`config.mk`:
```
export PLATFORM = asap7
export DESIGN_NAME = cpu_board_top
export DESIGN_NICKNAME = d
export VERILOG_FILES = /design/src/rtl/cpu_board_top.sv
export SDC_FILE = /design/constraint.sdc
export NUM_CORES = 1
export LEC_CHECK = 0
export BUFFER_PORTS_ARGS = -buffer_cell BUFx2_ASAP7_75t_R
export CAP_MARGIN = 20
export CORE_ASPECT_RATIO = 1.4
export CORE_MARGIN = 0.5
export CORE_UTILIZATION = 35
export CORNER = BC
export DETAILED_ROUTE_END_ITERATION = 6
export HOLD_SLACK_MARGIN = 12.0
export PLACE_DENSITY_LB_ADDON = 0.3
export SETUP_SLACK_MARGIN = 10.0
export SYNTH_ARGS = -nofsm -noshare
export SYNTH_HDL_FRONTEND = slang
export SYNTH_HIERARCHICAL = 1
export SYNTH_MINIMUM_KEEP_SIZE = 0
export SYNTH_SLANG_ARGS = --single-unit
```
`constraint.sdc`:
```
# times in ps, capacitances in fF
create_clock -name pin_clock -period 320 [get_ports pin_clock]
set_clock_uncertainty 20 [all_clocks]
set_input_delay 80 -clock pin_clock [delete_from_list [all_inputs] [get_ports pin_clock]]
set_output_delay 80 -clock pin_clock [all_outputs]
set_load 2 [all_outputs]
```
`src/rtl/cpu_board_top.sv`:
```
// Board top for the chapter-9 teaching CPU: a prescaler divides pin_clock into a
// slow clock that steps a 4-bit accumulator CPU running from a 16x8 ROM image.

module cpu_board_prescaler #(
    parameter int unsigned RATIO = 25_000_000
) (
    input  logic clk,
    input  logic rst_n,
    output logic slow_clock_o
);

    // Register names are kept plain so benches can reach them hierarchically.
    logic [31:0] counter;
    logic        slow_clock;

    // NOTE: sequential state is assigned with <= so every register samples the
    // values from before the edge, independent of statement order.
    always_ff @(posedge clk or negedge rst_n) begin
        if (!rst_n) begin
            counter    <= '0;
            slow_clock <= 1'b0;
        end else if (counter == 32'(RATIO - 1)) begin
            counter    <= '0;
            slow_clock <= ~slow_clock;
        end else begin
            counter    <= counter + 32'd1;
        end
    end

    assign slow_clock_o = slow_clock;

endmodule

module cpu_board_top #(
    parameter int unsigned CLOCK_RATIO = 25_000_000,
    // Byte i of the image is ROM address i; the default program blinks the LED.
    parameter logic [127:0] ROM_IMAGE  = 128'h3030_3030_3030_3030_3030_3030_2000_2001
) (
    input  logic pin_clock,
    input  logic pin_n_reset,
    output logic pin_led
);

    localparam logic [3:0] OP_MOV = 4'h0;
    localparam logic [3:0] OP_ADD = 4'h1;
    localparam logic [3:0] OP_OUT = 4'h2;
    localparam logic [3:0] OP_JMP = 4'h3;
    localparam logic [3:0] OP_JNC = 4'h4;
    localparam logic [3:0] OP_NOT = 4'h5;

    logic       slow_clock;
    logic [3:0] pc_q, pc_d;
    logic [3:0] a_q, a_d;
    logic       carry_q, carry_d;
    logic [3:0] out_reg_q, out_reg_d;
    logic [7:0] instr;
    logic [3:0] op, imm;
    logic [4:0] sum;
    logic       out_unused;

    cpu_board_prescaler #(
        .RATIO(CLOCK_RATIO)
    ) prescaler (
        .clk         (pin_clock),
        .rst_n       (pin_n_reset),
        .slow_clock_o(slow_clock)
    );

    // The ROM is a constant image read combinationally, so it has no reset.
    assign instr = ROM_IMAGE[{pc_q, 3'b000} +: 8];
    assign op    = instr[7:4];
    assign imm   = instr[3:0];
    assign sum   = {1'b0, a_q} + {1'b0, imm};

    // NOTE: every combinational output gets a default first so no path leaves
    // it unassigned, which would otherwise infer a latch.
    always_comb begin
        pc_d      = pc_q + 4'd1;
        a_d       = a_q;
        carry_d   = carry_q;
        out_reg_d = out_reg_q;
        case (op)
            OP_MOV: begin
                a_d     = imm;
                carry_d = 1'b0;
            end
            OP_ADD: {carry_d, a_d} = sum;
            OP_OUT: out_reg_d = a_q;
            OP_JMP: pc_d = imm;
            OP_JNC: if (!carry_q) pc_d = imm;
            OP_NOT: a_d = ~a_q;
            default: ;
        endcase
    end

    // The CPU steps on the divided clock; reset stays asynchronous to pin_clock.
    always_ff @(posedge slow_clock or negedge pin_n_reset) begin
        if (!pin_n_reset) begin
            pc_q      <= '0;
            a_q       <= '0;
            carry_q   <= 1'b0;
            out_reg_q <= '0;
        end else begin
            pc_q      <= pc_d;
            a_q       <= a_d;
            carry_q   <= carry_d;
            out_reg_q <= out_reg_d;
        end
    end

    assign pin_led    = out_reg_q[0];
    // Upper output bits are architectural state with no pin of their own.
    assign out_unused = ^out_reg_q[3:1];

endmodule

```
**Yosys cells after proc, flatten, opt, wreduce, memory -nomap -nowiden**

Index checks and enable logic that the tools add are counted.

- Input port bits: 2
- Logic and storage cells: 26
- Register bits after elaboration: 43

- Reductions and logical operators: 3
- $add $sub $neg: 3
- Multiplexer cells: 5
- Shift operators: 1
- Bitwise gates (word level): 2
- Eq/ne operators: 6

Operators by type and width:

| operator | number |
|---|---|
| 128-bit by 8-bit indexed part select with 8-bit output, first input constant | 1 |
| 32-bit by 1-bit adder with 32-bit output, second input constant | 1 |
| 32-bit by 25-bit == test with 1-bit output, second input constant | 1 |
| 32-bit 2-to-1 mux | 1 |
| 4-bit one-hot mux with 3 select lines | 1 |
| 4-bit by 2-bit == test with 1-bit output, second input constant | 2 |
| 4-bit by 3-bit == test with 1-bit output, second input constant | 2 |
| 4-bit one-hot mux with 2 select lines | 1 |
| 4-bit by 4-bit adder with 5-bit output | 1 |
| 4-bit by 1-bit adder with 4-bit output, second input constant | 1 |
| 4-bit by 1-bit == test with 1-bit output, second input constant | 1 |
| 4-bit logical NOT | 1 |
| 4-bit 2-to-1 mux | 1 |
| 4-bit inverter | 1 |
| 3-bit nonzero test | 1 |
| 1-bit one-hot mux with 2 select lines | 1 |
| 2-bit nonzero test | 1 |
| 1-bit inverter | 1 |

**Longest topological paths before layout**

Gate-level depths: netlist of the first run.

- Depth after elaboration: 3
- Depth in mapped cells: 7

**By module**

The synthesis of the first run kept the hierarchy.

By module, submodules not included:

| module | times used | area each (sq um) | cells an instance |
|---|---|---|---|
| cpu_board_prescaler | 1 | 23.080 | 135 |
| cpu_board_top | 1 | 2.989 | 17 |

==> results of run 1 <==
[power groups by stage]
stage	Clock, W	Combinational (W)	Sequential (W)
after detailed placement	0	0.00000782	0.0000909
after global placement	0	0.00000774	0.0000909
after floorplan	0	0.00000411	0.0000909
after global routing	0.000126	0.00000858	0.0000879
after CTS	0.000121	0.00000780	0.0000879
final	0.000118	0.00000786	0.0000879
[worst max-delay path, cell delays in order, from the launching register on]
cell	delay, ps
DFFASRHQNx1	57
OR4x1	49
OR5x1	57
OR4x1	37
XOR2x2	27
AND2x2	14
[registers in the layout, indices dropped and copies added (netlist names)]
| register | count |
|---|---|
| out_reg_q | 1 |
| prescaler/slow_clock_o | 1 |
| pc_q | 3 |
| prescaler/counter | 32 |
| a_q | 1 |
[routing by layer]
layer,wire length [µm],share of wire
M7,0,0
M6,0,0
M5,9,0.024
M4,15,0.041
M3,209,0.57
M2,134,0.36
[cell families (layout without fill, tap and decap cells)]
group / Yosys count / count (layout) / synth area share
xor+xnor: 15 / 15 / 0.0923
compound gates: 17 / 17 / 0.0738
other cells: 2 / 38 / 0.00336
flops: 38 / 38 / 0.553
buf+inv: 11 / 17 / 0.0263
simple gates: 69 / 69 / 0.252
[cell type report]
| type | instances | area [µm²] |
|---|---|---|
| tie cells | 38 | 1.66 |
| well taps | 74 | 2.16 |
| inverters | 7 | 0.306 |
| multi-input cells | 101 | 10.9 |
| fillers | 372 | 41.8 |
| clock buffers | 8 | 0.904 |
| repair buffers | 2 | 0.146 |
| flip-flops and latches | 38 | 14.4 |
[stage by stage]
step | setup slack (ps) | instance area [µm²]
detailed placement | 48.3 | 29.6
floorplan | 66.7 | 27.6
finish | 42.4 | 30.5
global route | 35.7 | 30.5
CTS | 42.2 | 30.5
global placement | 50.9 | 29.6
[final timing paths]
kind | slack [ps] | endpoint | cells after the start
worst max-delay path | 42 | prescaler/counter[16] | 5
worst min-delay path | 23 | prescaler/counter[0] | 0
worst max register to register | 42 | prescaler/counter[16] | 5
worst min register to register | 23 | prescaler/counter[0] | 0
max in group asynchronous | 211 | prescaler/slow_clock_o | 1
min in group asynchronous | 41 | prescaler/counter[31] | 1
[layout by cell type (no fill, tap or decap)]
master	netlist	routed
DFFASRHQNx1	38	38
TIEHIx1	2	38
XOR2x2	13	13
OR4x1	13	13
OR3x1	12	12
AND2x2	11	11
OAI21x1	11	11
AND3x1	8	8
BUFx2	2	8
INVx1	7	7
NAND2x1	7	7
NOR2x1	4	4
OR5x1	4	4
OR2x2	3	3
AND4x1	3	3
BUFx12	0	2
OA211x2	2	2
XNOR2x2	2	2
AND2x4	1	1
AO21x2	1	1
AOI21x1	1	1
AND5x1	1	1
OR3x2	1	1
NOR3x1	1	1
AO21x1	1	1
OA21x2	1	1
==> flow_metrics.env, run 1 <==
export IMPL_clkLatencyLatePin_ps=38
export IMPL_cts_htree_levels=2
export IMPL_stdcell_count=268
export IMPL_nNetsFinal=195
export IMPL_synth_commonest_cells="DFFASRHQNx1 (38), OR4x1 (13), XOR2x2 (13)"
export IMPL_synth_seq_area_share=0.553
export IMPL_dp_cells=260
export IMPL_diodes=0
export IMPL_drtPass1Iterations=4
export IMPL_die_area_um2=93.0
export IMPL_worst_slew_pin_slew_ps=121
export IMPL_viasPerCell=5.61
export IMPL_grt_pass1_vias=1455
export IMPL_root_buffer="BUFx2"
export IMPL_fp_dieH_um=11.2
export IMPL_wire_per_inst_um=1.38
export IMPL_hold_viol_final=0
export IMPL_swShare=0.276
export IMPL_finalSetupViolCount=0
export IMPL_min_path_type="flip-flop to flip-flop"
export IMPL_syn_avg_cell_area_um2=0.172
export IMPL_p_comb_frac=0.037
export IMPL_ys_flop_type="DFFASRHQNx1"
export IMPL_drt_iter0_markers=17
export IMPL_top_usage_layer="M3"
export IMPL_vias=1504
export IMPL_clkPwrFrac=0.553
export IMPL_grt_overflow=0
export IMPL_vdd_ir_drop_max_v=0.00173
export IMPL_yosysTopAreaCell="DFFASRHQNx1"
export IMPL_syn_area_um2=26.1
export IMPL_drcViolationCount=0
export IMPL_cts_hold_buffers=0
export IMPL_power_switching_w=0.0000590
export IMPL_path_class="flip-flop to flip-flop"
export IMPL_clockBufferDepth=2
export IMPL_num_rows=37
export IMPL_grt_use_m2=0.111
export IMPL_synth_most_common_cell="DFFASRHQNx1"
export IMPL_regToRegStartpoint="prescaler/counter[0]"
export IMPL_io_pins=3
export IMPL_crit_start="prescaler/counter[0]"
export IMPL_unclocked_regs=5
export IMPL_cap_violations=0
export IMPL_fmax_mhz=3600
export IMPL_start_util=0.361
export IMPL_period_minus_slack_ps=278
export IMPL_untimed_endpoints=6
export IMPL_postSynthCellCount=152
export IMPL_power_w=0.000214
export IMPL_area_delta_synth_final_pct=16.9
export IMPL_use_m3=0.120
export IMPL_drv_slew=0
export IMPL_rsz0062_at_grt="no"
export IMPL_hpwl_um=274
export IMPL_critPathMaxFanout=9
export IMPL_synth_async_reset_ratio=1.00
export IMPL_die_w_um=8.29
export IMPL_gp_congestion=0.504
export IMPL_utilization=0.422
export IMPL_drive_gt1_frac=0.232
export IMPL_fin_setup_tns_ps=0
export IMPL_grt_use_total=0.0551
export IMPL_synth_warnings=33
export IMPL_path_clk_slew_ps=24
export IMPL_grt_use_m4=0.0149
export IMPL_post_cts_resized=0
export IMPL_cts_tree="built"
export IMPL_cp_start_kind="flip-flop"
export IMPL_ys_ff_latch=38
export IMPL_p_leak_nw=12.8
export IMPL_cts_setup_buffers=0
export IMPL_drtAntennaViolNets=0
export IMPL_internal_power_w=0.000155
export IMPL_numCtsBuffers=5
export IMPL_holdCritStartpoint="prescaler/counter[0]"
export IMPL_period_share=0.868
export IMPL_grt_max_degree=39
export IMPL_pwr_share_seq=0.411
export IMPL_core_area_um2=72.3
export IMPL_synth_distinct_cells=27
export IMPL_io_buffers=2
export IMPL_hold_ws_ps=23.1
export IMPL_crit_path_end_kind="flip-flop"
export IMPL_wl_um=369
export IMPL_power_density_nw_per_um2=7030
export IMPL_grt_pass1_wl_um=635
export IMPL_synth_area_leaders="DFFASRHQNx1 (55%), XOR2x2 (8.0%), OR4x1 (5.1%)"
export IMPL_required_ps=323
export IMPL_synth_top_area_share=0.553
export IMPL_arrival_ps=281
export IMPL_slew_limit_headroom=0.621
export IMPL_status="finished clean"
Note: power is estimated with default switching activity, not from simulation.
==> inputs of run 2 (changes only) <==
--- a/config.mk
+++ b/config.mk
@@ -14,6 +14,7 @@
 export DETAILED_ROUTE_END_ITERATION = 6
 export HOLD_SLACK_MARGIN = 12.0
 export PLACE_DENSITY_LB_ADDON = 0.3
+export REMOVE_ABC_BUFFERS = 1
 export SETUP_SLACK_MARGIN = 10.0
 export SYNTH_ARGS = -nofsm -noshare
 export SYNTH_HDL_FRONTEND = slang
==> run 2 against run 1 <==
  * Wire length shrank 3.0%
  * Global-route usage shrank 0.11 points
  * Non-clock buffer count is the same
  * Critical path type unchanged
==> flow_metrics.env, run 2 (synthesis results as in run 1) <==
export IMPL_wl_um=358
export IMPL_numCtsBuffers=5
export IMPL_wl_m4_um=15
export IMPL_cap_violations=0
export IMPL_power_w=0.000216
export IMPL_drive_gt1_frac=0.232
export IMPL_drcViolationCount=0
export IMPL_rsz0062_at_grt="no"
export IMPL_area_delta_synth_final_pct=17.1
export IMPL_start_util=0.361
export IMPL_period_minus_slack_ps=277
export IMPL_diodes=0
export IMPL_final_cell_mix="DFFASRHQNx1 (38), TIEHIx1 (38), XOR2x2 (13), OR4x1 (13), OR3x1 (12)"
export IMPL_fp_dieH_um=11.2
export IMPL_power_density_nw_per_um2=7090
export IMPL_holdPathStages=0
export IMPL_hold_ws_ps=22.5
export IMPL_cpPeakStageDelay_ps=58
export IMPL_arrival_ps=280
export IMPL_drv_slew=0
export IMPL_nFillCells=386
export IMPL_worst_slew_pin_slew_ps=122
export IMPL_min_path_type="flip-flop to flip-flop"
export IMPL_status="finished clean"
export IMPL_vdd_ir_drop_max_v=0.00171
export IMPL_slew_limit_headroom=0.619
export IMPL_cts_htree_levels=2
export IMPL_critPathSlowestCell="OR5x1"
export IMPL_dp_slack_ps=49.0
export IMPL_core_area_um2=72.3
export IMPL_crit_start="prescaler/counter[0]"
export IMPL_seqCellArea_um2=14.4
export IMPL_p_leak_nw=12.8
export IMPL_root_buffer="BUFx2"
export IMPL_nNetsFinal=195
export IMPL_drtPass1Iterations=2
export IMPL_critPathMaxFanout=9
export IMPL_io_pins=3
export IMPL_grt_use_total=0.0541
export IMPL_hold_viol_final=0
export IMPL_die_w_um=8.29
export IMPL_setup_ws_ps=43.5
export IMPL_r2r_setup_slack_ps=43
export IMPL_path_class="flip-flop to flip-flop"
export IMPL_critical_path_top_delay_family="simple AND/OR/NAND/NOR gates"
export IMPL_drt_iter0_markers=37
export IMPL_path_clk_slew_ps=23
export IMPL_viasPerCell=5.63
export IMPL_hold_path_end="prescaler/counter[0]"
export IMPL_multi_input_area_um2=10.9
export IMPL_top_regs="prescaler/counter: 32 flops, pc_q: 3 flops"
export IMPL_cp_buffers_inverters=0
export IMPL_holdCritStartpoint="prescaler/counter[0]"
export IMPL_post_cts_resized=0
export IMPL_unclocked_regs=5
export IMPL_cts_setup_buffers=0
export IMPL_gp_congestion=0.508
export IMPL_path_cells="OR4x1 > OR5x1 > OR4x1 > XOR2x2 > AND2x2"
export IMPL_hpwl_um=259
export IMPL_fmax_mhz=3620
export IMPL_num_rows=37
export IMPL_cp_start_kind="flip-flop"
export IMPL_r2r_cells=5
export IMPL_largest_reg_flops=32
export IMPL_cts_hold_buffers=0
export IMPL_cts_tree="built"
export IMPL_grt_pass1_wl_um=620
export IMPL_finalSetupViolCount=0
export IMPL_wl_m3_um=191
export IMPL_dp_cells=260
export IMPL_critPathMostFrequentCell="OR4x1"
export IMPL_io_buffers=2
export IMPL_stdcell_count=268
export IMPL_die_area_um2=93.0
export IMPL_clockBufferDepth=2
export IMPL_period_share=0.864
export IMPL_regToRegStartpoint="prescaler/counter[0]"
export IMPL_wl_m2_um=143
export IMPL_grt_overflow=0
export IMPL_largest_register="prescaler/counter"
export IMPL_grt_pass1_vias=1390
export IMPL_grt_max_degree=39
export IMPL_worstReg2RegEnd="prescaler/counter[16]"
export IMPL_fin_setup_tns_ps=0
export IMPL_crit_path_end_kind="flip-flop"
export IMPL_vias=1509
export IMPL_wire_per_inst_um=1.34
export IMPL_required_ps=324
export IMPL_drtAntennaViolNets=0
export IMPL_clkLatencyLatePin_ps=38
export IMPL_untimed_endpoints=6
## run 2: final cells by class
| type | count | share of cell area |
|---|---|---|
| tie cells | 38 | 0.0545 |
| flip-flops and latches | 38 | 0.472 |
| well taps | 74 | 0.0707 |
| repair buffers | 2 | 0.00478 |
| inverters | 7 | 0.0100 |
| multi-input cells | 101 | 0.357 |
| clock buffers | 8 | 0.0311 |
## run 2: per-layer routing
metal  share of wire  track usage
M2              0.40        0.116
M3              0.53        0.111
M4             0.042       0.0176
M5             0.022       0.0208
M6                 0            0
M7                 0            0
## run 2: where the power goes
part / switching, W / internal [W]
combinational: 0.00000763 / 0.000000230
sequential: 0 / 0.0000879
clock: 0.0000508 / 0.0000699
total: 0.0000584 / 0.000158
## run 2: worst register-to-register path: stages (launching register included)
cell,delay [ps]
DFFASRHQNx1,57
OR4x1,49
OR5x1,58
OR4x1,38
XOR2x2,27
AND2x2,14
## run 2: worst max-delay path by stage
stage                            end  slack [ps]  cells past startpoint
3_5_place_dp   prescaler/counter[16]          49                      5
5_1_grt        prescaler/counter[16]          35                      5
2_1_floorplan  prescaler/counter[16]          60                      5
6_report       prescaler/counter[16]          43                      5
4_1_cts        prescaler/counter[16]          43                      5
3_3_place_gp   prescaler/counter[16]          51                      5
## run 2: metrics by stage
stage                     instance area, µm²  utilization
after floorplan                         27.3            -
after global placement                  29.6        0.409
after detailed placement                29.6        0.409
after CTS                               30.5        0.422
after global routing                    30.5        0.422
final                                   30.5        0.422
==> inputs of run 3 (changes only) <==
--- a/config.mk
+++ b/config.mk
@@ -5,7 +5,7 @@
 export SDC_FILE = /design/constraint.sdc
 export NUM_CORES = 1
 export LEC_CHECK = 0
-export BUFFER_PORTS_ARGS = -buffer_cell BUFx2_ASAP7_75t_R
+export BUFFER_PORTS_ARGS = -buffer_cell BUFx4_ASAP7_75t_R
 export CAP_MARGIN = 20
 export CORE_ASPECT_RATIO = 1.4
 export CORE_MARGIN = 0.5
@@ -16,6 +16,7 @@
 export PLACE_DENSITY_LB_ADDON = 0.3
 export REMOVE_ABC_BUFFERS = 1
 export SETUP_SLACK_MARGIN = 10.0
+export SLEW_MARGIN = 40
 export SYNTH_ARGS = -nofsm -noshare
 export SYNTH_HDL_FRONTEND = slang
 export SYNTH_HIERARCHICAL = 1
==> run 3 against run 2 <==
  * Sequential cell count unchanged
  * Global-route usage down 0.22 points
  * Setup slack better by 0.72 ps
  * Via count up 0.53%
  * Combinational power up 2%
  * Maximum frequency up 0.26%
  * Register-to-register slack about the same
  * Clock-buffer cell count down 1
  * Worst hold slack better by 0.58 ps
  * Cell area down 0.91%
==> flow_metrics.env, run 3 (synthesis results as in run 1) <==
export IMPL_core_area_um2=72.3
export IMPL_grt_pass1_vias=1377
export IMPL_nFillCells=369
export IMPL_multi_input_area_um2=10.9
export IMPL_unclocked_regs=5
export IMPL_area_delta_synth_final_pct=16.0
export IMPL_top_regs="prescaler/counter: 32 flops, pc_q: 3 flops"
export IMPL_nNetsFinal=195
export IMPL_fp_dieH_um=11.2
export IMPL_status="finished clean"
export IMPL_vdd_ir_drop_max_v=0.00140
export IMPL_fin_setup_tns_ps=0
export IMPL_largest_reg_flops=32
export IMPL_grt_max_degree=39
export IMPL_drv_slew=0
export IMPL_critPathMostFrequentCell="OR4x1"
export IMPL_die_w_um=8.29
export IMPL_cp_buffers_inverters=0
export IMPL_grt_pass1_wl_um=606
export IMPL_seqCellArea_um2=14.4
export IMPL_critPathMaxFanout=9
export IMPL_io_pins=3
export IMPL_drive_gt1_frac=0.228
export IMPL_clkLatencyLatePin_ps=37
export IMPL_final_cell_mix="DFFASRHQNx1 (38), TIEHIx1 (38), XOR2x2 (13), OR4x1 (13), OR3x1 (12)"
export IMPL_grt_overflow=0
export IMPL_crit_path_end_kind="flip-flop"
export IMPL_period_share=0.862
export IMPL_critical_path_top_delay_family="simple AND/OR/NAND/NOR gates"
export IMPL_p_leak_nw=12.6
export IMPL_required_ps=323
export IMPL_cp_start_kind="flip-flop"
export IMPL_path_class="flip-flop to flip-flop"
export IMPL_vias=1517
export IMPL_post_cts_resized=0
export IMPL_wl_m4_um=15
export IMPL_arrival_ps=279
export IMPL_num_rows=37
export IMPL_io_buffers=2
export IMPL_cpPeakStageDelay_ps=57
export IMPL_drcViolationCount=0
export IMPL_untimed_endpoints=6
export IMPL_stdcell_count=267
export IMPL_drtPass1Iterations=2
export IMPL_drt_iter0_markers=17
export IMPL_diodes=0
export IMPL_fmax_mhz=3630
export IMPL_holdCritStartpoint="prescaler/counter[0]"
export IMPL_start_util=0.361
export IMPL_path_clk_slew_ps=22
export IMPL_wl_m2_um=141
export IMPL_drtAntennaViolNets=0
export IMPL_period_minus_slack_ps=276
export IMPL_finalSetupViolCount=0
export IMPL_cts_tree="built"
export IMPL_cts_hold_buffers=0
export IMPL_wl_m3_um=195
export IMPL_cap_violations=0
export IMPL_utilization=0.418
export IMPL_dp_cells=260
export IMPL_path_cells="OR4x1 > OR5x1 > OR4x1 > XOR2x2 > AND2x2"
export IMPL_largest_register="prescaler/counter"
export IMPL_cts_setup_buffers=0
export IMPL_numCtsBuffers=5
export IMPL_critPathSlowestCell="OR5x1"
export IMPL_die_area_um2=93.0
export IMPL_gp_congestion=0.511
export IMPL_viasPerCell=5.68
export IMPL_wl_um=359
export IMPL_slew_limit_headroom=0.773
export IMPL_min_path_type="flip-flop to flip-flop"
export IMPL_rsz0062_at_grt="no"
export IMPL_crit_start="prescaler/counter[0]"
export IMPL_hpwl_um=259
export IMPL_hold_viol_final=0
export IMPL_clockBufferDepth=2
export IMPL_cts_htree_levels=2
export IMPL_power_density_nw_per_um2=6060
export IMPL_grt_use_total=0.0519
export IMPL_worst_slew_pin_slew_ps=72.6
export IMPL_regToRegStartpoint="prescaler/counter[0]"
export IMPL_root_buffer="BUFx2"
export IMPL_wire_per_inst_um=1.34
run 3: changes by cell type in the layout (fill, tap and decap cells not counted), sizes merged:
cell | previous run | this run
BUF | 10 | 9
run 3: area by class of cell:
class | instances | share of cell area
Timing Repair Buffer | 2 | 0.00675
Clock buffer | 7 | 0.0203
Inverter | 7 | 0.0101
Multi-Input combinational cell | 101 | 0.360
Tap cell | 74 | 0.0714
Tie cell | 38 | 0.0550
Sequential cell | 38 | 0.476
run 3: final timing paths:
kind,to,slack (ps),cells past startpoint
hold / removal,prescaler/counter[0],23,0
min in group asynchronous,prescaler/counter[20],32,1
max in group asynchronous,prescaler/counter[5],225,1
setup / recovery,prescaler/counter[16],44,5
setup reg to reg,prescaler/counter[16],44,5
hold reg to reg,prescaler/counter[0],23,0
run 3: metrics by stage:
stage          hold slack [ps]  total power [W]  setup slack (ps)  instance area [µm²]
3_5_place_dp              25.7        0.0000988              49.4                 29.6
4_1_cts                   22.7         0.000186              44.0                 30.2
2_1_floorplan             23.0        0.0000950              59.6                 27.3
5_1_grt                   23.9         0.000191              38.0                 30.2
3_3_place_gp              24.7        0.0000988              50.6                 29.6
6_report                  23.1         0.000183              44.2                 30.2
run 3: where the power goes:
| part | total [W] | leakage (nW) | switching [W] | internal [W] |
|---|---|---|---|---|
| logic | 0.00000801 | 8.21 | 0.00000759 | 0.000000409 |
| clock network | 0.0000872 | 0.413 | 0.0000482 | 0.0000390 |
| registers | 0.0000880 | 3.95 | 0 | 0.0000880 |
run 3: per-layer routing:
metal,vias up,part of all wire,track usage
M7,-,0,0
M6,0,0,0
M5,0,0.017,0.0180
M4,12,0.042,0.0140
M3,50,0.54,0.108
M2,882,0.39,0.114
M1,573,-,-
